This design was run with modified .lib files in place of the original ASAP7 PDK's. Gate delays, capacitances and power were changed (see the excerpt below), so these are not the results of the original ASAP7. The PDK's .lef, .gds and wire RC files are unchanged.

`config.mk`:
```
export PLATFORM = asap7
export DESIGN_NAME = uart_tx_buffer_flat
export DESIGN_NICKNAME = d
export VERILOG_FILES = /design/src/rtl/uart_tx_buffer_pkg.sv /design/src/rtl/uart_tx_buffer_if.sv /design/src/rtl/uart_tx_buffer_sync_fifo.sv /design/src/rtl/uart_tx_buffer.sv /design/src/flat_wrapper.sv
export SDC_FILE = /design/constraint.sdc
export NUM_CORES = 1
export LEC_CHECK = 0
export ABC_AREA = 1
export BUFFER_PORTS_ARGS = -buffer_cell BUFx2_ASAP7_75t_R
export CORE_MARGIN = 1
export CORE_UTILIZATION = 25
export CORNER = TC
export CTS_CLUSTER_SIZE = 24
export DETAILED_ROUTE_END_ITERATION = 8
export HOLD_SLACK_MARGIN = 5.0
export SYNTH_ARGS = -nofsm -noshare
export SYNTH_HDL_FRONTEND = slang
export SYNTH_SLANG_ARGS = --single-unit
export TC_NLDM_LIB_FILES = /design/modified/asap7sc7p5t_AO_RVT_TT_nldm_211120.lib /design/modified/asap7sc7p5t_INVBUF_RVT_TT_nldm_220122.lib /design/modified/asap7sc7p5t_OA_RVT_TT_nldm_211120.lib /design/modified/asap7sc7p5t_SIMPLE_RVT_TT_nldm_211120.lib /design/modified/asap7sc7p5t_SEQ_RVT_TT_nldm_220123.lib
```
`constraint.sdc`:
```
# times in ps, capacitances in fF
create_clock -name clk -period 1465 [get_ports clk]
set_input_delay 73.25 -clock clk [delete_from_list [all_inputs] [get_ports clk]]
set_output_delay 73.25 -clock clk [all_outputs]
set_load 5 [all_outputs]
```
`src/rtl/uart_tx_buffer_pkg.sv`:
```
// Shared types and constants for the UART transmit buffer and neighbouring UART stages.
//   tx_buf_state_t : handshake FSM state encoding of the transmit buffer
//   UART_DBIT      : default character width used across the UART datapath
package uart_tx_buffer_pkg;

    localparam int unsigned UART_DBIT = 8;

    typedef enum logic [1:0] {
        StIdle = 2'd0,
        StLoad = 2'd1,
        StSend = 2'd2,
        StGap  = 2'd3
    } tx_buf_state_t;

endpackage

```
`src/rtl/uart_tx_buffer_if.sv`:
```
// Bundle of CPU-side write port, transmitter handshake and status for uart_tx_buffer.
//   master : driven by the CPU register decode / transmitter side (wr_en, wr_data,
//            clr_ovf, tx_done), observes tx_start/tx_data and status
//   slave  : the buffer itself, driving tx_start, tx_data, full, empty, count, busy, ovf
interface uart_tx_buffer_if #(
    parameter int unsigned DBIT  = 8,
    parameter int unsigned DEPTH = 16
);
    localparam int unsigned CW = $clog2(DEPTH) + 1;

    logic            wr_en;
    logic [DBIT-1:0] wr_data;
    logic            clr_ovf;
    logic            tx_done;
    logic            tx_start;
    logic [DBIT-1:0] tx_data;
    logic            full;
    logic            empty;
    logic [CW-1:0]   count;
    logic            busy;
    logic            ovf;

    modport master (
        output wr_en, wr_data, clr_ovf, tx_done,
        input  tx_start, tx_data, full, empty, count, busy, ovf
    );

    modport slave (
        input  wr_en, wr_data, clr_ovf, tx_done,
        output tx_start, tx_data, full, empty, count, busy, ovf
    );

endinterface

```
`src/rtl/uart_tx_buffer_sync_fifo.sv`:
```
// Synchronous single-clock FIFO with occupancy count.
//   clk, rst_n : clock, asynchronous active-low reset (pointers and count only)
//   push_i     : write wdata_i; ignored while full_o
//   wdata_i    : write data
//   pop_i      : advance read pointer; ignored while empty_o
//   rdata_o    : entry at the read pointer (show-ahead)
//   count_o    : number of entries held
//   full_o     : count_o == DEPTH
//   empty_o    : count_o == 0
module uart_tx_buffer_sync_fifo #(
    parameter int unsigned WIDTH = 8,
    parameter int unsigned DEPTH = 16
) (
    input  logic                       clk,
    input  logic                       rst_n,
    input  logic                       push_i,
    input  logic [WIDTH-1:0]           wdata_i,
    input  logic                       pop_i,
    output logic [WIDTH-1:0]           rdata_o,
    output logic [$clog2(DEPTH):0]     count_o,
    output logic                       full_o,
    output logic                       empty_o
);
    localparam int unsigned AW = $clog2(DEPTH);
    localparam int unsigned CW = AW + 1;

    logic [WIDTH-1:0] mem_q [DEPTH];
    logic [AW-1:0]    wr_ptr_q, wr_ptr_d;
    logic [AW-1:0]    rd_ptr_q, rd_ptr_d;
    logic [CW-1:0]    count_q, count_d;
    logic             push_ok;
    logic             pop_ok;

    // Status comes straight from the registered count, so it never depends on this
    // cycle's push/pop requests.
    assign full_o  = (count_q == CW'(DEPTH));
    assign empty_o = (count_q == '0);
    assign count_o = count_q;
    assign rdata_o = mem_q[rd_ptr_q];

    assign push_ok = push_i & ~full_o;
    assign pop_ok  = pop_i & ~empty_o;

    // DEPTH is a power of two, so pointer overflow is the modulo wrap.
    always_comb begin
        wr_ptr_d = wr_ptr_q;
        rd_ptr_d = rd_ptr_q;
        count_d  = count_q;
        if (push_ok) begin
            wr_ptr_d = wr_ptr_q + AW'(1);
        end
        if (pop_ok) begin
            rd_ptr_d = rd_ptr_q + AW'(1);
        end
        unique case ({push_ok, pop_ok})
            2'b10:   count_d = count_q + CW'(1);
            2'b01:   count_d = count_q - CW'(1);
            default: count_d = count_q;
        endcase
    end

    always_ff @(posedge clk or negedge rst_n) begin
        if (!rst_n) begin
            wr_ptr_q <= '0;
            rd_ptr_q <= '0;
            count_q  <= '0;
        end else begin
            wr_ptr_q <= wr_ptr_d;
            rd_ptr_q <= rd_ptr_d;
            count_q  <= count_d;
        end
    end

    // Storage needs no reset; only entries below count are ever observed.
    always_ff @(posedge clk) begin
        if (push_ok) begin
            mem_q[wr_ptr_q] <= wdata_i;
        end
    end

endmodule

```
`src/rtl/uart_tx_buffer.sv`:
```
// Byte FIFO plus handshake FSM feeding the UART transmitter.
//   clk, rst_n : clock, asynchronous active-low reset clearing all state
//   bus.slave  : wr_en/wr_data push bytes, clr_ovf clears the sticky overflow flag,
//                tx_done ends the current frame; tx_start/tx_data present one byte to
//                the transmitter; full/empty/count/busy/ovf report buffer status
module uart_tx_buffer
    import uart_tx_buffer_pkg::*;
#(
    parameter int unsigned DBIT  = UART_DBIT,
    parameter int unsigned DEPTH = 16
) (
    input  logic           clk,
    input  logic           rst_n,
    uart_tx_buffer_if.slave bus
);
    localparam int unsigned CW = $clog2(DEPTH) + 1;

    tx_buf_state_t   state_q, state_d;
    logic [DBIT-1:0] tx_data_q, tx_data_d;
    logic            ovf_q, ovf_d;

    logic            pop;
    logic            tx_start;
    logic [DBIT-1:0] fifo_rdata;
    logic [CW-1:0]   fifo_count;
    logic            fifo_full;
    logic            fifo_empty;

    uart_tx_buffer_sync_fifo #(
        .WIDTH (DBIT),
        .DEPTH (DEPTH)
    ) u_fifo (
        .clk     (clk),
        .rst_n   (rst_n),
        .push_i  (bus.wr_en),
        .wdata_i (bus.wr_data),
        .pop_i   (pop),
        .rdata_o (fifo_rdata),
        .count_o (fifo_count),
        .full_o  (fifo_full),
        .empty_o (fifo_empty)
    );

    // FSM state register
    always_ff @(posedge clk or negedge rst_n) begin
        if (!rst_n) begin
            state_q <= StIdle;
        end else begin
            state_q <= state_d;
        end
    end

    // FSM next state; tx_done only matters while a frame is being sent.
    always_comb begin
        state_d = state_q;
        unique case (state_q)
            StIdle:  if (!fifo_empty) state_d = StLoad;
            StLoad:  state_d = StSend;
            StSend:  if (bus.tx_done) state_d = StGap;
            StGap:   state_d = StIdle;
            default: state_d = StIdle;
        endcase
    end

    // FSM outputs, decoded from registered state only. GAP keeps tx_start low for one
    // cycle so back-to-back frames always present a falling edge to the transmitter.
    always_comb begin
        pop      = 1'b0;
        tx_start = 1'b0;
        unique case (state_q)
            StLoad:  pop      = 1'b1;
            StSend:  tx_start = 1'b1;
            default: ;
        endcase
    end

    // Datapath: capture the popped byte and the sticky overflow flag.
    always_comb begin
        tx_data_d = pop ? fifo_rdata : tx_data_q;
        // A dropped write outranks a clear in the same cycle.
        if (bus.wr_en && fifo_full) begin
            ovf_d = 1'b1;
        end else if (bus.clr_ovf) begin
            ovf_d = 1'b0;
        end else begin
            ovf_d = ovf_q;
        end
    end

    always_ff @(posedge clk or negedge rst_n) begin
        if (!rst_n) begin
            tx_data_q <= '0;
            ovf_q     <= 1'b0;
        end else begin
            tx_data_q <= tx_data_d;
            ovf_q     <= ovf_d;
        end
    end

    assign bus.tx_start = tx_start;
    assign bus.tx_data  = tx_data_q;
    assign bus.full     = fifo_full;
    assign bus.empty    = fifo_empty;
    assign bus.count    = fifo_count;
    assign bus.busy     = (state_q != StIdle) | ~fifo_empty;
    assign bus.ovf      = ovf_q;

endmodule

```
`src/flat_wrapper.sv`:
```
// flat-port wrapper written by rule: the top's interface ports become plain ports
module uart_tx_buffer_flat import uart_tx_buffer_pkg::*;
#(
    parameter int unsigned DBIT  = UART_DBIT,
    parameter int unsigned DEPTH = 16
)
  (clk, rst_n, bus_wr_en, bus_wr_data, bus_clr_ovf, bus_tx_done, bus_tx_start, bus_tx_data, bus_full, bus_empty, bus_count, bus_busy, bus_ovf);
  uart_tx_buffer_if #(.DBIT(DBIT), .DEPTH(DEPTH)) bus_i ();
  input  logic clk;
  input  logic rst_n;
  input wire logic [$bits(bus_i.wr_en)-1:0] bus_wr_en;
  input wire logic [$bits(bus_i.wr_data)-1:0] bus_wr_data;
  input wire logic [$bits(bus_i.clr_ovf)-1:0] bus_clr_ovf;
  input wire logic [$bits(bus_i.tx_done)-1:0] bus_tx_done;
  output wire logic [$bits(bus_i.tx_start)-1:0] bus_tx_start;
  output wire logic [$bits(bus_i.tx_data)-1:0] bus_tx_data;
  output wire logic [$bits(bus_i.full)-1:0] bus_full;
  output wire logic [$bits(bus_i.empty)-1:0] bus_empty;
  output wire logic [$bits(bus_i.count)-1:0] bus_count;
  output wire logic [$bits(bus_i.busy)-1:0] bus_busy;
  output wire logic [$bits(bus_i.ovf)-1:0] bus_ovf;
  assign bus_i.wr_en = bus_wr_en;
  assign bus_i.wr_data = bus_wr_data;
  assign bus_i.clr_ovf = bus_clr_ovf;
  assign bus_i.tx_done = bus_tx_done;
  assign bus_tx_start = bus_i.tx_start;
  assign bus_tx_data = bus_i.tx_data;
  assign bus_full = bus_i.full;
  assign bus_empty = bus_i.empty;
  assign bus_count = bus_i.count;
  assign bus_busy = bus_i.busy;
  assign bus_ovf = bus_i.ovf;
  uart_tx_buffer #(.DBIT(DBIT), .DEPTH(DEPTH)) u_core (.clk(clk), .rst_n(rst_n), .bus(bus_i));
endmodule
```
`asap7_excerpts/config.mk`:
```
# From asap7/config.mk (excerpt)
# A value set with ?= is a default, which the design's own settings replace.
export DONT_USE_CELLS          = *x1p*_ASAP7* *xp*_ASAP7*
export DONT_USE_CELLS          += SDF* ICG*
export PLACE_DENSITY ?= 0.60
export MIN_ROUTING_LAYER       ?= M2
export MIN_CLK_ROUTING_LAYER   ?= M4
export MAX_ROUTING_LAYER       ?= M7
```
`asap7_excerpts/tech.lef`:
```
# From asap7/lef/asap7_tech_1x_201209.lef (excerpt)
LAYER M2
  TYPE ROUTING ;
  DIRECTION HORIZONTAL ;
  WIDTH 0.018 ;
  PITCH 0.045 0.036 ;
END M2
LAYER M3
  TYPE ROUTING ;
  DIRECTION VERTICAL ;
  PITCH 0.036 ;
  WIDTH 0.018 ;
END M3
LAYER M4
  TYPE ROUTING ;
  DIRECTION HORIZONTAL ;
  PITCH 0.048 ;
  WIDTH 0.024 ;
END M4
LAYER M5
  TYPE ROUTING ;
  DIRECTION VERTICAL ;
  PITCH 0.048 ;
  WIDTH 0.024 ;
END M5
LAYER M6
  TYPE ROUTING ;
  DIRECTION HORIZONTAL ;
  PITCH 0.064 ;
  WIDTH 0.032 ;
END M6
LAYER M7
  TYPE ROUTING ;
  DIRECTION VERTICAL ;
  PITCH 0.064 ;
  WIDTH 0.032 ;
  TYPE ROUTING ;
  DIRECTION VERTICAL ;
END M7
# From asap7/lef/asap7sc7p5t_28_R_1x_220121a.lef (excerpt)
SITE asap7sc7p5t
  CLASS CORE ;
  SIZE 0.054 BY 0.270 ;
END asap7sc7p5t
```
`asap7_excerpts/setRC.tcl`:
```
# From asap7/setRC.tcl (excerpt)
# Resistance in kohm and capacitance in fF, per um of wire. Final timing uses extracted values instead.
set_layer_rc -layer M2 -resistance 4.62311E-02 -capacitance 1.84542E-01
set_layer_rc -layer M3 -resistance 3.63251E-02 -capacitance 1.53955E-01
set_layer_rc -layer M4 -resistance 2.03083E-02 -capacitance 1.89434E-01
set_layer_rc -layer M5 -resistance 1.93005E-02 -capacitance 1.71593E-01
set_layer_rc -layer M6 -resistance 1.18619E-02 -capacitance 1.76146E-01
set_layer_rc -layer M7 -resistance 1.25311E-02 -capacitance 1.47030E-01
set_wire_rc -signal -resistance 3.23151E-02 -capacitance 1.73323E-01
set_wire_rc -clock -resistance 5.13971E-02 -capacitance 1.44549E-01
```
`asap7_excerpts/modified/cells.lib`:
```
/* Modified .lib (not the original ASAP7 values) */
/* Excerpt of the modified library that the flow read. It holds, for a selection of cell families,
   the type with the most total area after synthesis (run 1). Some cells of the worst setup path
   after layout (run 1) are included. Some of that path's arcs have their delay table, with only the
   index points near the path's slews and loads. Where several tables fit an arc's edges, the
   slowest sets its delay; tables that set no delay on this path are left out. Further tables are
   examples, with their first few index points only. Units and nominal conditions, the same in each
   file, are given once. Other cells, attributes and tables are omitted. */
/* /design/modified/asap7sc7p5t_AO_RVT_TT_nldm_211120.lib (modified) */
library (asap7sc7p5t_AO_RVT_TT_nldm_211120) {
  delay_model : table_lookup;
  capacitive_load_unit (1,ff);
  leakage_power_unit : "1pW";
  time_unit : "1ps";
  voltage_unit : "1V";
  nom_voltage : 0.7;
  lu_table_template (delay_template_7x7_x1) {
    variable_1 : input_net_transition;
    variable_2 : total_output_net_capacitance;
  }
  power_lut_template (power_template_7x7_x1) {
    variable_1 : input_transition_time;
    variable_2 : total_output_net_capacitance;
  }
  cell (AO21x1_ASAP7_75t_R) {
    area : 0.08748;
    leakage_power () {
      value : 78.8665;
    }
    pin (Y) {
      direction : output;
      function : "(A1 * A2) + (B)";
      internal_power () {
        related_pin : "B";
        when : "(!A1 * !A2)";
        rise_power (power_template_7x7_x1) {
          index_1 ("5, 10, 20");
          index_2 ("0.72, 1.44, 2.88");
          values ( \
            "0.0919755, 0.0956647, 0.098685", \
            "0.0881899, 0.0916707, 0.094802", \
            "0.0844808, 0.0874143, 0.0913658" \
          );
        }
      }
    }
    pin (A1) {
      direction : input;
      capacitance : 0.483742;
    }
    pin (A2) {
      direction : input;
      capacitance : 0.495917;
    }
    pin (B) {
      direction : input;
      capacitance : 0.496541;
    }
  }
  cell (AOI21x1_ASAP7_75t_R) {
    area : 0.11664;
    pin (Y) {
      direction : output;
      function : "(!A1 * !B) + (!A2 * !B)";
      timing () {
        related_pin : "B";
        timing_sense : negative_unate;
        timing_type : combinational;
        when : "(A1 * !A2)";
        cell_fall (delay_template_7x7_x1) {
          index_1 ("80, 160");
          index_2 ("5.76, 11.52");
          values ( \
            "61.8961, 87.058", \
            "83.4662, 118.061" \
          );
        }
      }
    }
    pin (A1) {
      direction : input;
      capacitance : 0.967892;
    }
    pin (A2) {
      direction : input;
      capacitance : 0.838061;
    }
    pin (B) {
      direction : input;
      capacitance : 0.986902;
    }
  }
}
/* /design/modified/asap7sc7p5t_INVBUF_RVT_TT_nldm_220122.lib (modified) */
library (asap7sc7p5t_INVBUF_RVT_TT_nldm_211120) {
  lu_table_template (delay_template_7x7_x1) {
    variable_1 : input_net_transition;
    variable_2 : total_output_net_capacitance;
  }
  cell (BUFx2_ASAP7_75t_R) {
    area : 0.0729;
    leakage_power () {
      value : 57.2989;
    }
    pin (Y) {
      direction : output;
      function : "A";
      timing () {
        related_pin : "A";
        timing_sense : positive_unate;
        timing_type : combinational;
        cell_rise (delay_template_7x7_x1) {
          index_1 ("5, 10, 20");
          index_2 ("1.44, 2.88, 5.76");
          values ( \
            "16.6249, 19.8799, 25.7453", \
            "18.3701, 21.5566, 27.5295", \
            "21.5415, 24.7495, 30.589" \
          );
        }
      }
    }
    pin (A) {
      direction : input;
      capacitance : 0.635792;
    }
  }
  cell (INVx1_ASAP7_75t_R) {
    area : 0.04374;
    leakage_power () {
      value : 30.1837;
    }
    pin (Y) {
      direction : output;
      function : "!A";
    }
    pin (A) {
      direction : input;
      capacitance : 0.60133;
    }
  }
  cell (INVx2_ASAP7_75t_R) {
    area : 0.05832;
    pin (Y) {
      direction : output;
      function : "!A";
      timing () {
        related_pin : "A";
        timing_sense : negative_unate;
        timing_type : combinational;
        cell_fall (delay_template_7x7_x1) {
          index_1 ("20, 40, 80, 160");
          index_2 ("1.44, 2.88");
          values ( \
            "14.9683, 20.2447", \
            "19.6557, 26.9485", \
            "25.6455, 35.7335", \
            "33.0609, 47.0142" \
          );
        }
      }
    }
    pin (A) {
      direction : input;
      capacitance : 1.15703;
    }
  }
}
/* /design/modified/asap7sc7p5t_OA_RVT_TT_nldm_211120.lib (modified) */
library (asap7sc7p5t_OA_RVT_TT_nldm_211120) {
  lu_table_template (delay_template_7x7_x1) {
    variable_1 : input_net_transition;
    variable_2 : total_output_net_capacitance;
  }
  cell (OAI21x1_ASAP7_75t_R) {
    area : 0.11664;
    leakage_power () {
      value : 109.266;
    }
    pin (Y) {
      direction : output;
      function : "(!A1 * !A2) + (!B)";
      timing () {
        related_pin : "A1";
        timing_sense : negative_unate;
        timing_type : combinational;
        cell_rise (delay_template_7x7_x1) {
          index_1 ("5, 10, 20");
          index_2 ("0.72, 1.44, 2.88");
          values ( \
            "16.4272, 20.9584, 29.9511", \
            "18.8393, 23.4159, 32.4654", \
            "23.8424, 28.6566, 37.7375" \
          );
        }
      }
    }
    pin (A1) {
      direction : input;
      capacitance : 1.05678;
    }
    pin (A2) {
      direction : input;
      capacitance : 0.904872;
    }
    pin (B) {
      direction : input;
      capacitance : 1.18816;
    }
  }
}
/* /design/modified/asap7sc7p5t_SIMPLE_RVT_TT_nldm_211120.lib (modified) */
library (asap7sc7p5t_SIMPLE_RVT_TT_nldm_211120) {
  lu_table_template (delay_template_7x7_x1) {
    variable_1 : input_net_transition;
    variable_2 : total_output_net_capacitance;
  }
  power_lut_template (power_template_7x7_x1) {
    variable_1 : input_transition_time;
    variable_2 : total_output_net_capacitance;
  }
  cell (AND3x1_ASAP7_75t_R) {
    area : 0.08748;
    leakage_power () {
      value : 42.3192;
    }
    pin (Y) {
      direction : output;
      function : "(A * B * C)";
      timing () {
        related_pin : "B";
        timing_sense : positive_unate;
        timing_type : combinational;
        cell_fall (delay_template_7x7_x1) {
          index_1 ("40, 80");
          index_2 ("1.44, 2.88");
          values ( \
            "33.4509, 39.5076", \
            "42.0566, 48.2394" \
          );
        }
      }
    }
    pin (A) {
      direction : input;
      capacitance : 0.548472;
    }
    pin (B) {
      direction : input;
      capacitance : 0.514304;
    }
    pin (C) {
      direction : input;
      capacitance : 0.51363;
    }
  }
  cell (FAx1_ASAP7_75t_R) {
    area : 0.20412;
    leakage_power () {
      value : 140.045;
    }
    pin (CON) {
      direction : output;
      function : "(!A * !B) + (!A * !CI) + (!B * !CI)";
      timing () {
        related_pin : "CI";
        timing_sense : negative_unate;
        timing_type : combinational;
        when : "(!A * B)";
        cell_rise (delay_template_7x7_x1) {
          index_1 ("20, 40");
          index_2 ("0.72, 1.44");
          values ( \
            "30.0174, 37.6776", \
            "38.3275, 46.2591" \
          );
        }
      }
    }
    pin (SN) {
      direction : output;
      function : "(A * B * !CI) + (A * !B * CI) + (!A * B * CI) + (!A * !B * !CI)";
    }
    pin (A) {
      direction : input;
      capacitance : 2.08273;
    }
    pin (B) {
      direction : input;
      capacitance : 2.27625;
    }
    pin (CI) {
      direction : input;
      capacitance : 1.70368;
    }
  }
  cell (NAND2x1_ASAP7_75t_R) {
    area : 0.08748;
    leakage_power () {
      value : 38.3189;
    }
    pin (Y) {
      direction : output;
      function : "(!A) + (!B)";
    }
    pin (A) {
      direction : input;
      capacitance : 0.881263;
    }
    pin (B) {
      direction : input;
      capacitance : 0.881395;
    }
  }
  cell (NAND3x1_ASAP7_75t_R) {
    area : 0.16038;
    pin (Y) {
      direction : output;
      function : "(!A) + (!B) + (!C)";
      timing () {
        related_pin : "A";
        timing_sense : negative_unate;
        timing_type : combinational;
        cell_fall (delay_template_7x7_x1) {
          index_1 ("20, 40, 80");
          index_2 ("0.72, 1.44");
          values ( \
            "12.8686, 16.2109", \
            "15.9541, 20.5625", \
            "19.2567, 25.4005" \
          );
        }
      }
    }
    pin (A) {
      direction : input;
      capacitance : 1.15129;
    }
    pin (B) {
      direction : input;
      capacitance : 1.12169;
    }
    pin (C) {
      direction : input;
      capacitance : 1.07512;
    }
  }
  cell (NOR2x1_ASAP7_75t_R) {
    area : 0.08748;
    leakage_power () {
      value : 60.7265;
    }
    pin (Y) {
      direction : output;
      function : "(!A * !B)";
      timing () {
        related_pin : "A";
        timing_sense : negative_unate;
        timing_type : combinational;
        cell_rise (delay_template_7x7_x1) {
          index_1 ("5, 10");
          index_2 ("0.72, 1.44, 2.88");
          values ( \
            "15.0987, 19.6631, 28.6548", \
            "17.5449, 22.1452, 31.1837" \
          );
        }
      }
      internal_power () {
        related_pin : "B";
        rise_power (power_template_7x7_x1) {
          index_1 ("5, 10, 20");
          index_2 ("0.72, 1.44, 2.88");
          values ( \
            "0.28282, 0.288363, 0.292346", \
            "0.273854, 0.282383, 0.284749", \
            "0.267697, 0.272242, 0.277291" \
          );
        }
      }
    }
    pin (A) {
      direction : input;
      capacitance : 1.09148;
    }
    pin (B) {
      direction : input;
      capacitance : 1.10873;
    }
  }
  cell (OR3x1_ASAP7_75t_R) {
    area : 0.08748;
    leakage_power () {
      value : 62.2355;
    }
    pin (Y) {
      direction : output;
      function : "(A) + (B) + (C)";
      timing () {
        related_pin : "A";
        timing_sense : positive_unate;
        timing_type : combinational;
        cell_rise (delay_template_7x7_x1) {
          index_1 ("5, 10");
          index_2 ("0.72, 1.44");
          values ( \
            "21.6867, 26.6749", \
            "24.4181, 29.3969" \
          );
        }
      }
    }
    pin (A) {
      direction : input;
      capacitance : 0.668405;
    }
    pin (B) {
      direction : input;
      capacitance : 0.62496;
    }
    pin (C) {
      direction : input;
      capacitance : 0.625283;
    }
  }
  cell (TIEHIx1_ASAP7_75t_R) {
    area : 0.04374;
    leakage_power () {
      value : 0.359502;
    }
    pin (H) {
      direction : output;
      function : "1";
    }
  }
  cell (XOR2x2_ASAP7_75t_R) {
    area : 0.16038;
    leakage_power () {
      value : 136.398;
    }
    pin (Y) {
      direction : output;
      function : "(A * !B) + (!A * B)";
      timing () {
        related_pin : "A";
        timing_sense : positive_unate;
        timing_type : combinational;
        when : "!B";
        cell_rise (delay_template_7x7_x1) {
          index_1 ("5, 10, 20");
          index_2 ("1.44, 2.88");
          values ( \
            "34.716, 40.6036", \
            "36.534, 42.4176", \
            "39.9049, 45.7611" \
          );
        }
      }
    }
    pin (A) {
      direction : input;
      capacitance : 0.810337;
    }
    pin (B) {
      direction : input;
      capacitance : 0.855387;
    }
  }
}
/* /design/modified/asap7sc7p5t_SEQ_RVT_TT_nldm_220123.lib (modified) */
library (asap7sc7p5t_SEQ_RVT_TT_nldm_220123) {
  lu_table_template (delay_template_7x7) {
    variable_1 : input_net_transition;
    variable_2 : total_output_net_capacitance;
  }
  power_lut_template (passive_power_template_7x1) {
    variable_1 : input_transition_time;
  }
  cell (DFFASRHQNx1_ASAP7_75t_R) {
    area : 0.37908;
    pin (QN) {
      direction : output;
      function : "IQN";
      timing () {
        related_pin : "CLK";
        timing_sense : non_unate;
        timing_type : rising_edge;
        cell_fall (delay_template_7x7) {
          index_1 ("5, 10, 20, 40");
          index_2 ("2.88, 5.76, 11.52");
          values ( \
            "80.6593, 96.7744, 122.712", \
            "82.7345, 98.8494, 124.793", \
            "86.7674, 102.885, 128.831", \
            "93.5687, 109.691, 135.655" \
          );
        }
      }
    }
    pin (CLK) {
      direction : input;
      capacitance : 0.527705;
    }
    pin (D) {
      direction : input;
      capacitance : 0.640314;
    }
    pin (RESETN) {
      direction : input;
      capacitance : 0.843361;
    }
    pin (SETN) {
      direction : input;
      capacitance : 1.23057;
    }
    ff (IQN,IQNN) {
      clear : "!SETN";
      clocked_on : "CLK";
      next_state : "!D";
      preset : "!RESETN";
    }
  }
  cell (DFFHQNx1_ASAP7_75t_R) {
    area : 0.2916;
    leakage_power () {
      value : 91.8948;
    }
    pin (QN) {
      direction : output;
      function : "IQN";
    }
    pin (CLK) {
      direction : input;
      capacitance : 0.541199;
      internal_power () {
        when : "(!D * !QN)";
        fall_power (passive_power_template_7x1) {
          index_1 ("5, 10, 20");
          values ( \
            "0.441854, 0.439212, 0.43467" \
          );
        }
      }
    }
    pin (D) {
      direction : input;
      capacitance : 0.637057;
    }
    ff (IQN,IQNN) {
      clocked_on : "CLK";
      next_state : "!D";
    }
  }
}
```
The following results are with the modified .lib, not the original.
* Cells and area after synthesis (run 1), for the excerpt's cell types *
instances and area
  cell type                      count  area (um2)
  DFFHQNx1                       128    37.325
  AO21x1                         150    13.122
  NOR2x1                         145    12.685
  DFFASRHQNx1                    24     9.098
  AOI21x1                        33     3.849
  NAND2x1                        37     3.237
  OAI21x1                        27     3.149
  BUFx2                          34     2.479
  INVx1                          52     2.274
  OR3x1                          20     1.750
  NAND3x1                        10     1.604
  AND3x1                         18     1.575
  XOR2x2                         9      1.443
  FAx1                           1      0.204
  INVx2                          3      0.175
  TIEHIx1                        1      0.044
  types not in the excerpt (17)  92     10.454
  total                          784    104.466

* Worst setup path after layout (run 1), arc by arc *
With extracted wires. A load is pins plus wire; the timer also models wire resistance, so a delay can differ from the table's value at that load.

launch
  path kind = flip-flop to flip-flop
  clock arrival at the launching flip-flop = 88.4 ps

arcs
  cell type    arc      edge in and out  input wire delay (ps)  slew at the input (ps)  output load (fF)  cell delay (ps)  arrival at the output (ps)
  DFFASRHQNx1  CLK->QN  rise->fall       0.0                    18.0                    3.92              91.6             180.0
  NAND2x2      A->Y     fall->rise       0.4                    55.7                    18.34             73.2             253.6
  AOI21x1      B->Y     rise->fall       10.1                   123.4                   6.91              79.4             343.1
  NAND2x2      B->Y     fall->rise       0.5                    94.8                    5.55              52.1             395.6
  INVx2        A->Y     rise->fall       0.6                    59.8                    2.65              29.8             426.1
  FAx1         CI->CON  fall->rise       0.1                    34.4                    0.68              35.5             461.8
  INVx1        A->Y     rise->fall       0.0                    54.9                    2.80              42.6             504.4
  AND3x1       B->Y     fall->fall       0.1                    48.9                    1.76              36.6             541.2
  NAND2x1      B->Y     fall->rise       0.2                    19.8                    1.35              19.8             561.1
  NAND3x1      A->Y     rise->fall       0.2                    24.0                    0.94              14.6             575.9
  NAND2x1      B->Y     fall->rise       0.1                    18.7                    0.94              17.0             592.9
  NAND2x1      B->Y     rise->fall       0.1                    20.2                    1.86              17.6             610.6
  NAND2x2      B->Y     fall->rise       0.1                    24.7                    0.69              15.3             626.1

end of the path
  data arrival time = 626.1 ps
  data required time = 1,528.3 ps
  slack = 902.1 ps

The following results are with the modified .lib, not the original.
==> results of run 1 <==
cells in the mapped netlist (all sizes together), types with 2 or more instances:
cell type / number
OAI21: 27
AO21: 150
DFFHQN: 128
OA21: 9
NAND2: 42
INV: 57
OR3: 20
AOI21: 33
AND2: 18
NAND3: 11
OA211: 17
AOI22: 3
AND3: 19
OR2: 2
AO221: 11
BUF: 55
XOR2: 10
DFFASRHQN: 24
NOR2: 145
flip-flops by register name (all words and copies together) (netlist names):
| signal | flops |
|---|---|
| u_core.u_fifo.rd_ptr_q | 4 |
| u_core.bus.tx_data | 8 |
| u_core.u_fifo.count_o | 5 |
| u_core.state_q | 2 |
| u_core.u_fifo.mem_q | 128 |
| u_core.bus.ovf | 1 |
| u_core.u_fifo.wr_ptr_q | 4 |
worst paths after layout:
check | start | endpoint | cells past startpoint
max | u_core.state_q[1] | u_core.u_fifo.count_o[4] | 12
min | rst_n | u_core.bus.tx_data[3] | 2
min in group clk | bus_clr_ovf | u_core.bus.ovf | 3
min reg2reg | u_core.bus.tx_data[6] | u_core.bus.tx_data[6] | 1
max in group asynchronous | rst_n | u_core.u_fifo.count_o[1] | 2
max reg2reg | u_core.state_q[1] | u_core.u_fifo.count_o[4] | 12
stage by stage:
| stage | power (mW) | worst slack, ps | util [%] | instance area, um^2 | cells |
|---|---|---|---|---|---|
| 3_3_place_gp | 0.5523 | 920.1 | 26.18 | 108.2 | 940 |
| 5_1_grt | 0.7139 | 871.1 | 27.74 | 114.7 | 973 |
| 4_1_cts | 0.6900 | 906.5 | 27.74 | 114.7 | 973 |
| 2_1_floorplan | 0.5146 | 969.6 | - | 105.5 | 807 |
| 3_5_place_dp | 0.5536 | 907.6 | 26.18 | 108.2 | 940 |
| 6_report | 0.6860 | 902.1 | 27.74 | 114.7 | 973 |
cells in the final DEF (no fill, tap or decap):
master,synthesis,final
INVx2,3,5
AO32x1,1,1
AO21x1,150,150
INVx3,1,1
BUFx10,0,16
CKINVDCx5p33,0,4
DFFASRHQNx1,24,24
INVx1,52,52
NAND3x2,1,1
BUFx16f,0,3
AND3x1,18,18
AO221x1,11,11
BUFx4,0,1
FAx1,1,1
TIEHIx1,1,24
BUFx8,0,1
XOR2x2,9,9
AND2x2,16,16
OAI21x1,27,27
OR2x2,2,2
OR3x1,20,20
INVx6,0,2
NAND2x2,5,5
NOR2x1,145,145
AND3x2,1,1
XOR2x1,1,1
NAND2x1,37,37
AOI22x1,3,3
OA211x2,17,17
BUFx3,15,8
NAND3x1,10,10
AND2x4,2,2
OA21x2,9,9
DFFHQNx1,128,128
INVx4,1,4
AOI21x1,33,33
BUFx2,34,31
worst reg2reg max path: cells and delay by family, from the launching register on:
kind,cells,stage delay [ps]
AO/OA/AOI/OAI,1,89
buffers and inverters,2,73
adder cells (fa/ha/maj),1,36
AND/OR/NAND/NOR,8,248
flip-flops,1,92
cells by family after synthesis:
| kind of cell | synth area share [%] |
|---|---|
| buf+inv | 6.853 |
| simple gates | 22.82 |
| xor+xnor | 1.549 |
| other cells | 0.04187 |
| flops | 44.44 |
| fa+ha+maj | 0.1954 |
| compound gates | 24.10 |
metal layers:
metal / vias up / global-route usage (%) / routed length (um) / share of wire [%]
M4: 41 / 1.567 / 122 / 5.7
M6: 0 / 0 / 0 / 0
M2: 3660 / 11.77 / 891 / 42
M3: 224 / 10.65 / 1053 / 50
M7: - / 0 / 0 / 0
M1: 2619 / - / - / -
M5: 0 / 1.467 / 57 / 2.7
area by class of cell:
cell class	count	area [um^2]
clock buffer	21	4.505
clock inverter	11	1.881
fill	1763	298.7
inverter	57	2.624
multi-input combinational	519	50.84
sequential	152	46.42
tap	150	4.374
tie	24	1.050
timing repair buffer	39	2.960
power by group:
group	total [mW]	switching, mW	internal, mW
Clock	0.137	0.0583	0.0784
Combinational	0.309	0.164	0.145
Sequential	0.241	0.0552	0.185
==> results.json, run 1 <==
{
  "status": "finished clean",
  "synth_top_area_share_pct": 35.73,
  "core_area_um2": 413.3,
  "finalMaxSlewViolations": 0,
  "row_count": 75,
  "grt_pass1_wl_um": 3274,
  "clockBufferDepth": 2,
  "path_buf_inv": 2,
  "tns_ps": 0,
  "wire_per_inst_um": 2.184,
  "cts_root_buffer": "BUFx4",
  "worst_setup_path_end_kind": "register",
  "fin_crit_sh_pct": 38.42,
  "finalSetupViolations": 0,
  "ys_top_cells_by_area": "DFFHQNx1 36%, AO21x1 13%, NOR2x1 12%, DFFASRHQNx1 8.7%, AOI21x1 3.7%",
  "synth_async_sr_flop_share_pct": 15.79,
  "ant_nets": 0,
  "hold_path_class": "primary input to async pin",
  "syn_to_final_growth_pct": 9.755,
  "gp_congestion": 0.5318,
  "die-height_um": 22.44,
  "overflow": 0,
  "ctsResizeCount": 0,
  "die_w_um": 22.44,
  "yosys.area.top_type": "DFFHQNx1",
  "syn-cell-area_um2": 104.5,
  "cts.sinks": 152,
  "grt_max_degree": 48,
  "rsz0062_at_grt": "no",
  "grt_pass1_vias": 5904,
  "syn_area_per_cell_um2": 0.1332,
  "io_pins": 31,
  "synthCells": 784,
  "slew_headroom_pct": 36.85,
  "fin_crit_ps": 562.9,
  "critPathMaxFanout": 18,
  "worstSetupPathType": "register to register",
  "p_leak_nw": 41.66,
  "hold_ws_ps": 9.044,
  "io_buffers": 30,
  "drt-pass1-iter-count": 4,
  "hold_buffers": 1,
  "yosysSeqAreaShare_pct": 44.44,
  "yosys_register_bits": 152,
  "cts_made_buffers": 17,
  "p_per_area_nw_per_um2": 5983,
  "insertion_delay_ps": 89,
  "final_hold_viol_count": 0,
  "htreeDepth": 4,
  "routed_via_density": 6.726,
  "yosysUniqueCellTypes": 33,
  "vdd_drop_max_v": 0.001703,
  "dp_hpwl_um": 1408,
  "floorplan.initialDensity_pct": 25.27,
  "fmax_mhz": 1777,
  "diodes": 0,
  "cts_setup_buffers": 0,
  "drive_above_1_share_pct": 16.77,
  "design.die.area_um2": 503.6,
  "yosysWarnings": 1,
  "cp_top_family": "simple AND/OR/NAND/NOR gates",
  "finClkSkew_ps": 6.388,
  "cap_violations": 0,
  "wl_um": 2125,
  "path_clk_slew_ps": 18,
  "critPathArrivalTime_ps": 626,
  "track_usage_pct": 5.228,
  "cpPeakStageDelay_ps": 92,
  "synth_flop_cell": "DFFHQNx1",
  "drc": 0,
  "cp_data_required_time_ps": 1528,
  "num_vias": 6544,
  "cts_tree": "done",
  "tightest_slew_ps": 202.1,
  "drtIter0Drc": 167,
  "cpMaxStageDelayCell": "DFFASRHQNx1",
  "critPathLaunchType": "register",
  "crit_path_cell_trace": "NAND2x2 -> AOI21x1 -> NAND2x2 -> INVx2 -> FAx1 -> INVx1 -> AND3x1 -> NAND2x1 -> NAND3x1 -> NAND2x1 -> NAND2x1 -> NAND2x2",
  "nets": 824,
  "regToRegSetupSlack_ps": 902
}
Power figures use the tool's default switching activity.
==> run 2, diff against run 1 <==
==> constraint.sdc (replaced) <==
# times in ps, capacitances in fF
create_clock -name clk -period 485 [get_ports clk]
set_input_delay 24.25 -clock clk [delete_from_list [all_inputs] [get_ports clk]]
set_output_delay 24.25 -clock clk [all_outputs]
set_load 5 [all_outputs]
The following results are with the modified .lib, not the original.
==> run 2 against run 1 <==
Power rose to 3.0 times the previous value. Utilization rose by 0.52 points. Clock skew rose by 0.069 ps. Maximum frequency rose by 22%. Worst hold slack improved by 0.32 ps. Worst setup slack got worse by 880 ps. Die area did not move. Largest cell class unchanged. Final cell count rose by 3.9%. Flip-flop and latch count did not move. Combinational power rose to 3.1 times the previous value. Cell area rose by 1.9%. Via count rose by 2.7%. Critical endpoint unchanged.
==> results.json, run 2 (same netlist as run 1, synthesis figures left out) <==
{
  "status": "finished clean",
  "clockBufferDepth": 2,
  "place_inst": 958,
  "design.die.area_um2": 503.6,
  "final_util_pct": 28.26,
  "critPathLaunchType": "register",
  "top_register": "u_core.u_fifo.mem_q",
  "dp_hpwl_um": 1430,
  "cts_root_buffer": "BUFx4",
  "diodes": 0,
  "fin_crit_sh_pct": 95.35,
  "path_clk_slew_ps": 17,
  "finalMaxSlewViolations": 0,
  "grt_pass1_wl_um": 3291,
  "finalSetupViolations": 0,
  "wire_per_inst_um": 2.114,
  "htreeDepth": 4,
  "p_leak_nw": 43.14,
  "die-height_um": 22.44,
  "syn_to_final_growth_pct": 11.81,
  "switchingPower_mw": 0.8473,
  "largest_register_ffs": 128,
  "grt_max_degree": 27,
  "p_total_mw": 2.063,
  "p_per_area_nw_per_um2": 17670,
  "drive_above_1_share_pct": 20.44,
  "wl_um": 2137,
  "core_area_um2": 413.3,
  "final_cell_mix": "150 x AO21x1, 145 x NOR2x1, 128 x DFFHQNx1",
  "worst_setup_path_end_kind": "register",
  "mostFrequentLayoutCell": "AO21x1",
  "die_w_um": 22.44,
  "rsz0062_at_grt": "no",
  "p_seq_share_pct": 35.1,
  "critPathArrivalTime_ps": 546,
  "vdd_drop_max_v": 0.005734,
  "io_buffers": 30,
  "ant_nets": 0,
  "p_sw_share_pct": 41.07,
  "cpPeakStageDelay_ps": 91,
  "tightest_slew_ps": 123.6,
  "routed_via_density": 6.646,
  "overflow": 0,
  "final_hold_viol_count": 0,
  "cap_violations": 0,
  "pwr-share-clk_pct": 18.2,
  "drc": 0,
  "combinationalPowerShare_pct": 46.7,
  "track_usage_pct": 5.247,
  "fin_cells": 1011,
  "drtIter0Drc": 112,
  "timing.critical_path.mode_cell": "NAND2x1",
  "fin_crit_ps": 462.4,
  "critPathMaxFanout": 7,
  "gp_congestion": 0.5555,
  "grt_pass1_vias": 6148,
  "tns_ps": 0,
  "drt-pass1-iter-count": 4,
  "slew_headroom_pct": 61.37,
  "hold_path_class": "primary input to register",
  "nets": 862,
  "cts_made_buffers": 17,
  "finClkSkew_ps": 6.457,
  "crit_path_cell_trace": "NAND2x1 -> NOR2x1 -> AOI21x1 -> NAND2x2 -> INVx3 -> FAx1 -> INVx1 -> AND3x1 -> NAND2x1 -> NAND3x1 -> NAND2x1 -> NAND2x1 -> NAND2x2",
  "p_int_mw": 1.216,
  "worstSetupPathType": "register to register",
  "cts.sinks": 152,
  "floorplan.initialDensity_pct": 25.27,
  "io_pins": 31,
  "fmax_mhz": 2163,
  "num_vias": 6719,
  "insertion_delay_ps": 89,
  "cpMaxStageDelayCell": "DFFASRHQNx1",
  "cp_data_required_time_ps": 568,
  "row_count": 75,
  "cts_tree": "done"
}
## run 2: changes by cell type in the layout (fill, tap and decap cells not counted), sizes merged
cell     delta
BUF        +35
INV         +5
CKINVDC     -2
## run 2: cell type report
| cell class | count | area (um^2) |
|---|---|---|
| Tie cell | 24 | 1.050 |
| Fill cell | 1792 | 296.5 |
| Clock buffer | 18 | 3.689 |
| Inverter | 57 | 2.639 |
| Timing Repair Buffer | 77 | 6.007 |
| Tap cell | 150 | 4.374 |
| Clock inverter | 14 | 1.779 |
| Multi-Input combinational cell | 519 | 50.84 |
| Sequential cell | 152 | 46.42 |
## run 2: routing by layer
layer,up-vias,track usage [%],share of wire (%),routed length (um)
M5,0,1.117,1.9,40
M1,2694,-,-,-
M6,0,0,0,0
M7,-,0,0,0
M4,47,1.360,5.8,124
M2,3743,12.38,43,925
M3,235,10.63,49,1046
## run 2: timing repair
action / CTS / global route
resized for setup: 0 / 0
endpoints found under the setup margin: 0 / 1
hold buffers: 20 / 0
hold endpoints to repair: 155 / 0
setup buffers: 0 / 1
## run 2: through the flow
step | setup slack (ps) | cell area [um^2] | hold WS [ps]
final | 22.57 | 116.8 | 9.362
after global routing | 0.6852 | 116.8 | 6.058
after CTS | 23.27 | 116.7 | 8.692
after detailed placement | 22.08 | 109.8 | 40.75
after global placement | 25.97 | 109.8 | 40.77
after floorplan | 3.440 | 105.5 | -1.146
## run 2: worst max-delay path, delay by kind of cell (launching register included)
kind | cells | cell delay, ps
and+or+nand+nor | 9 | 229
DFF | 1 | 91
buffers and inverters | 2 | 71
AOI/OAI and AO/OA | 1 | 37
adders and majority gates | 1 | 27
## run 2: path summary, 6_finish.rpt
kind,startpoint,end,slack [ps],cells past startpoint
setup / recovery,u_core.u_fifo.count_o[0],u_core.u_fifo.count_o[4],23,13
max in group asynchronous,rst_n,u_core.u_fifo.count_o[2],421,6
min in group asynchronous,rst_n,u_core.bus.tx_data[1],19,6
setup reg to reg,u_core.u_fifo.count_o[0],u_core.u_fifo.count_o[4],23,13
hold / removal,bus_wr_data[2],u_core.u_fifo.mem_q[9][2],9,3
hold reg to reg,u_core.bus.tx_data[4],u_core.bus.tx_data[4],76,1
## run 2: power groups by stage
stage	Clock [mW]	Sequential, mW	Combinational [mW]
floorplan	0	0.722	0.833
global placement	0	0.734	0.955
detailed placement	0	0.734	0.959
CTS	0.379	0.725	0.967
global route	0.391	0.737	1.02
finish	0.376	0.724	0.963
==> run 3, diff against run 2 <==
--- a/config.mk
+++ b/config.mk
@@ -12,6 +12,7 @@
 export CORNER = TC
 export CTS_CLUSTER_SIZE = 24
 export DETAILED_ROUTE_END_ITERATION = 8
+export GPL_TIMING_DRIVEN = 0
 export HOLD_SLACK_MARGIN = 5.0
 export SYNTH_ARGS = -nofsm -noshare
 export SYNTH_HDL_FRONTEND = slang
The following results are with the modified .lib, not the original.
==> run 3 against run 2 <==
Clock power grew 11%. Global-route usage rose by 0.79 points. Count of clock-buffer cells in the layout up 2. Worst hold slack improved by 1.6 ps. Cell area up 4.4%. Routed wire length grew 16%. First-iteration DRC count up 42%. Worst setup slack gained 1.7 ps. Largest power group unchanged. Highest routed layer unchanged.
==> results.json, run 3 (same netlist as run 1, synthesis figures left out) <==
{
  "setup_ws_ps": 24.28,
  "final_hold_viol_count": 0,
  "insertion_delay_ps": 90,
  "wire_per_inst_um": 2.336,
  "hold_path_class": "primary input to register",
  "io_pins": 31,
  "pwr-share-clk_pct": 19.4,
  "nets": 910,
  "rsz0062_at_grt": "no",
  "num_vias": 7056,
  "top_register": "u_core.u_fifo.mem_q",
  "p_int_mw": 1.276,
  "p_leak_nw": 46.06,
  "path_clk_slew_ps": 17,
  "routed_via_density": 6.663,
  "critPathArrivalTime_ps": 527,
  "gp_congestion": 0.5653,
  "finalMaxSlewViolations": 0,
  "critPathLaunchType": "register",
  "worstSetupPathType": "register to register",
  "clockBufferDepth": 2,
  "fillCellCount": 1835,
  "p_total_mw": 2.155,
  "place_ws_ps": -49.46,
  "fin_crit_ps": 460.7,
  "drt-pass1-iter-count": 3,
  "drc": 0,
  "cts_made_buffers": 17,
  "slew_headroom_pct": 56.20,
  "syn_to_final_growth_pct": 16.75,
  "cp_data_required_time_ps": 551,
  "drive_above_1_share_pct": 24.86,
  "largest_register_ffs": 128,
  "tightest_slew_ps": 140.2,
  "tns_ps": 0,
  "io_buffers": 30,
  "worst_setup_path_end_kind": "register",
  "cts.sinks": 152,
  "switchingPower_mw": 0.8786,
  "grt_pass1_wl_um": 3693,
  "grt_max_degree": 25,
  "row_count": 75,
  "p_seq_share_pct": 33.7,
  "design.die.area_um2": 503.6,
  "fmax_mhz": 2171,
  "fin_area_um2": 122.0,
  "drtIter0Drc": 159,
  "hold_ws_ps": 10.96,
  "dp_hpwl_um": 1778,
  "grt_pass1_vias": 6283,
  "place_area_um2": 112.0,
  "die-height_um": 22.44,
  "status": "finished clean",
  "p_per_area_nw_per_um2": 17670,
  "combinationalPowerShare_pct": 46.9,
  "overflow": 0,
  "final_cell_mix": "150 x AO21x1, 145 x NOR2x1, 128 x DFFHQNx1",
  "fin_crit_sh_pct": 94.99,
  "cap_violations": 0,
  "diodes": 0,
  "critPathMaxFanout": 6,
  "cts_root_buffer": "BUFx4",
  "ant_nets": 0,
  "vdd_drop_max_v": 0.004414,
  "finClkSkew_ps": 6.571,
  "finalSetupViolations": 0,
  "die_w_um": 22.44,
  "p_sw_share_pct": 40.78,
  "mostFrequentLayoutCell": "AO21x1",
  "cts_tree": "done",
  "floorplan.initialDensity_pct": 25.27,
  "track_usage_pct": 6.036,
  "htreeDepth": 4,
  "core_area_um2": 413.3,
  "wl_um": 2474
}
[run 3: changes by cell type in the layout (fill, tap and decap cells not counted), sizes merged]
cell     before  now
CKINVDC       2    5
INV          69   64
BUF          95  145
[run 3: path summary, 6_finish.rpt]
kind	from	end	slack [ps]	cells past startpoint
max in group asynchronous	rst_n	u_core.bus.tx_data[4]	421	6
worst max-delay path	u_core.u_fifo.count_o[3]	u_core.u_fifo.count_o[4]	24	13
worst max register to register	u_core.u_fifo.count_o[3]	u_core.u_fifo.count_o[4]	24	13
worst min-delay path	bus_wr_en	u_core.u_fifo.wr_ptr_q[1]	11	5
worst min register to register	u_core.bus.tx_data[6]	u_core.bus.tx_data[6]	75	1
min in group asynchronous	rst_n	u_core.bus.tx_data[5]	20	6
[run 3: metrics by stage]
stage | utilization [%] | std cells
6_report | 29.51 | 1059
5_1_grt | 29.51 | 1059
4_1_cts | 29.36 | 1052
3_5_place_dp | 27.11 | 987
3_3_place_gp | 27.11 | 987
2_1_floorplan | - | 807
[run 3: final cells by class]
class	count	area, um^2	share of cell area, %
Clock buffer	20	4.330	3.550
Tap cell	150	4.374	3.586
Inverter	57	2.654	2.176
Clock inverter	12	2.391	1.961
Tie cell	24	1.050	0.8607
Timing Repair Buffer	70	5.293	4.339
Sequential cell	152	46.42	38.06
Multi-Input combinational cell	519	50.90	41.73
Buffer	55	4.549	3.730
[run 3: worst max-delay path, cell delays in order, from the launching register on]
cell and delay [ps]:
DFFASRHQNx1 82, AND2x2 44, NAND3x2 27, NAND2x2 32, NAND2x2 33, INVx3 22, FAx1 31, INVx1 43
AND3x1 37, NAND2x1 19, NAND3x1 14, NAND2x1 17, NAND2x1 18, NAND2x2 16
[run 3: timing repair]
| action | in CTS | in global routing |
|---|---|---|
| setup buffers | 6 | 7 |
| hold endpoints to repair | 76 | 0 |
| hold buffers | 27 | 0 |
| gates resized for setup | 3 | 0 |
| pin swaps | 1 | 2 |
| endpoints found under the setup margin | 7 | 2 |
[run 3: layer usage]
layer / vias to the layer above / track usage (%) / wire, um
M1: 2791 / - / -
M2: 3942 / 14.78 / 1083
M3: 280 / 12.00 / 1209
M4: 43 / 1.260 / 143
M5: 0 / 1.324 / 38
M6: 0 / 0 / 0
M7: - / 0 / 0
[run 3: power by group through the flow]
stage	clock, mW	sequential [mW]	combinational (mW)
3_3_place_gp	0	0.743	0.966
2_1_floorplan	0	0.722	0.833
5_1_grt	0.433	0.740	1.06
4_1_cts	0.422	0.729	0.999
3_5_place_dp	0	0.742	0.971
6_report	0.418	0.726	1.01
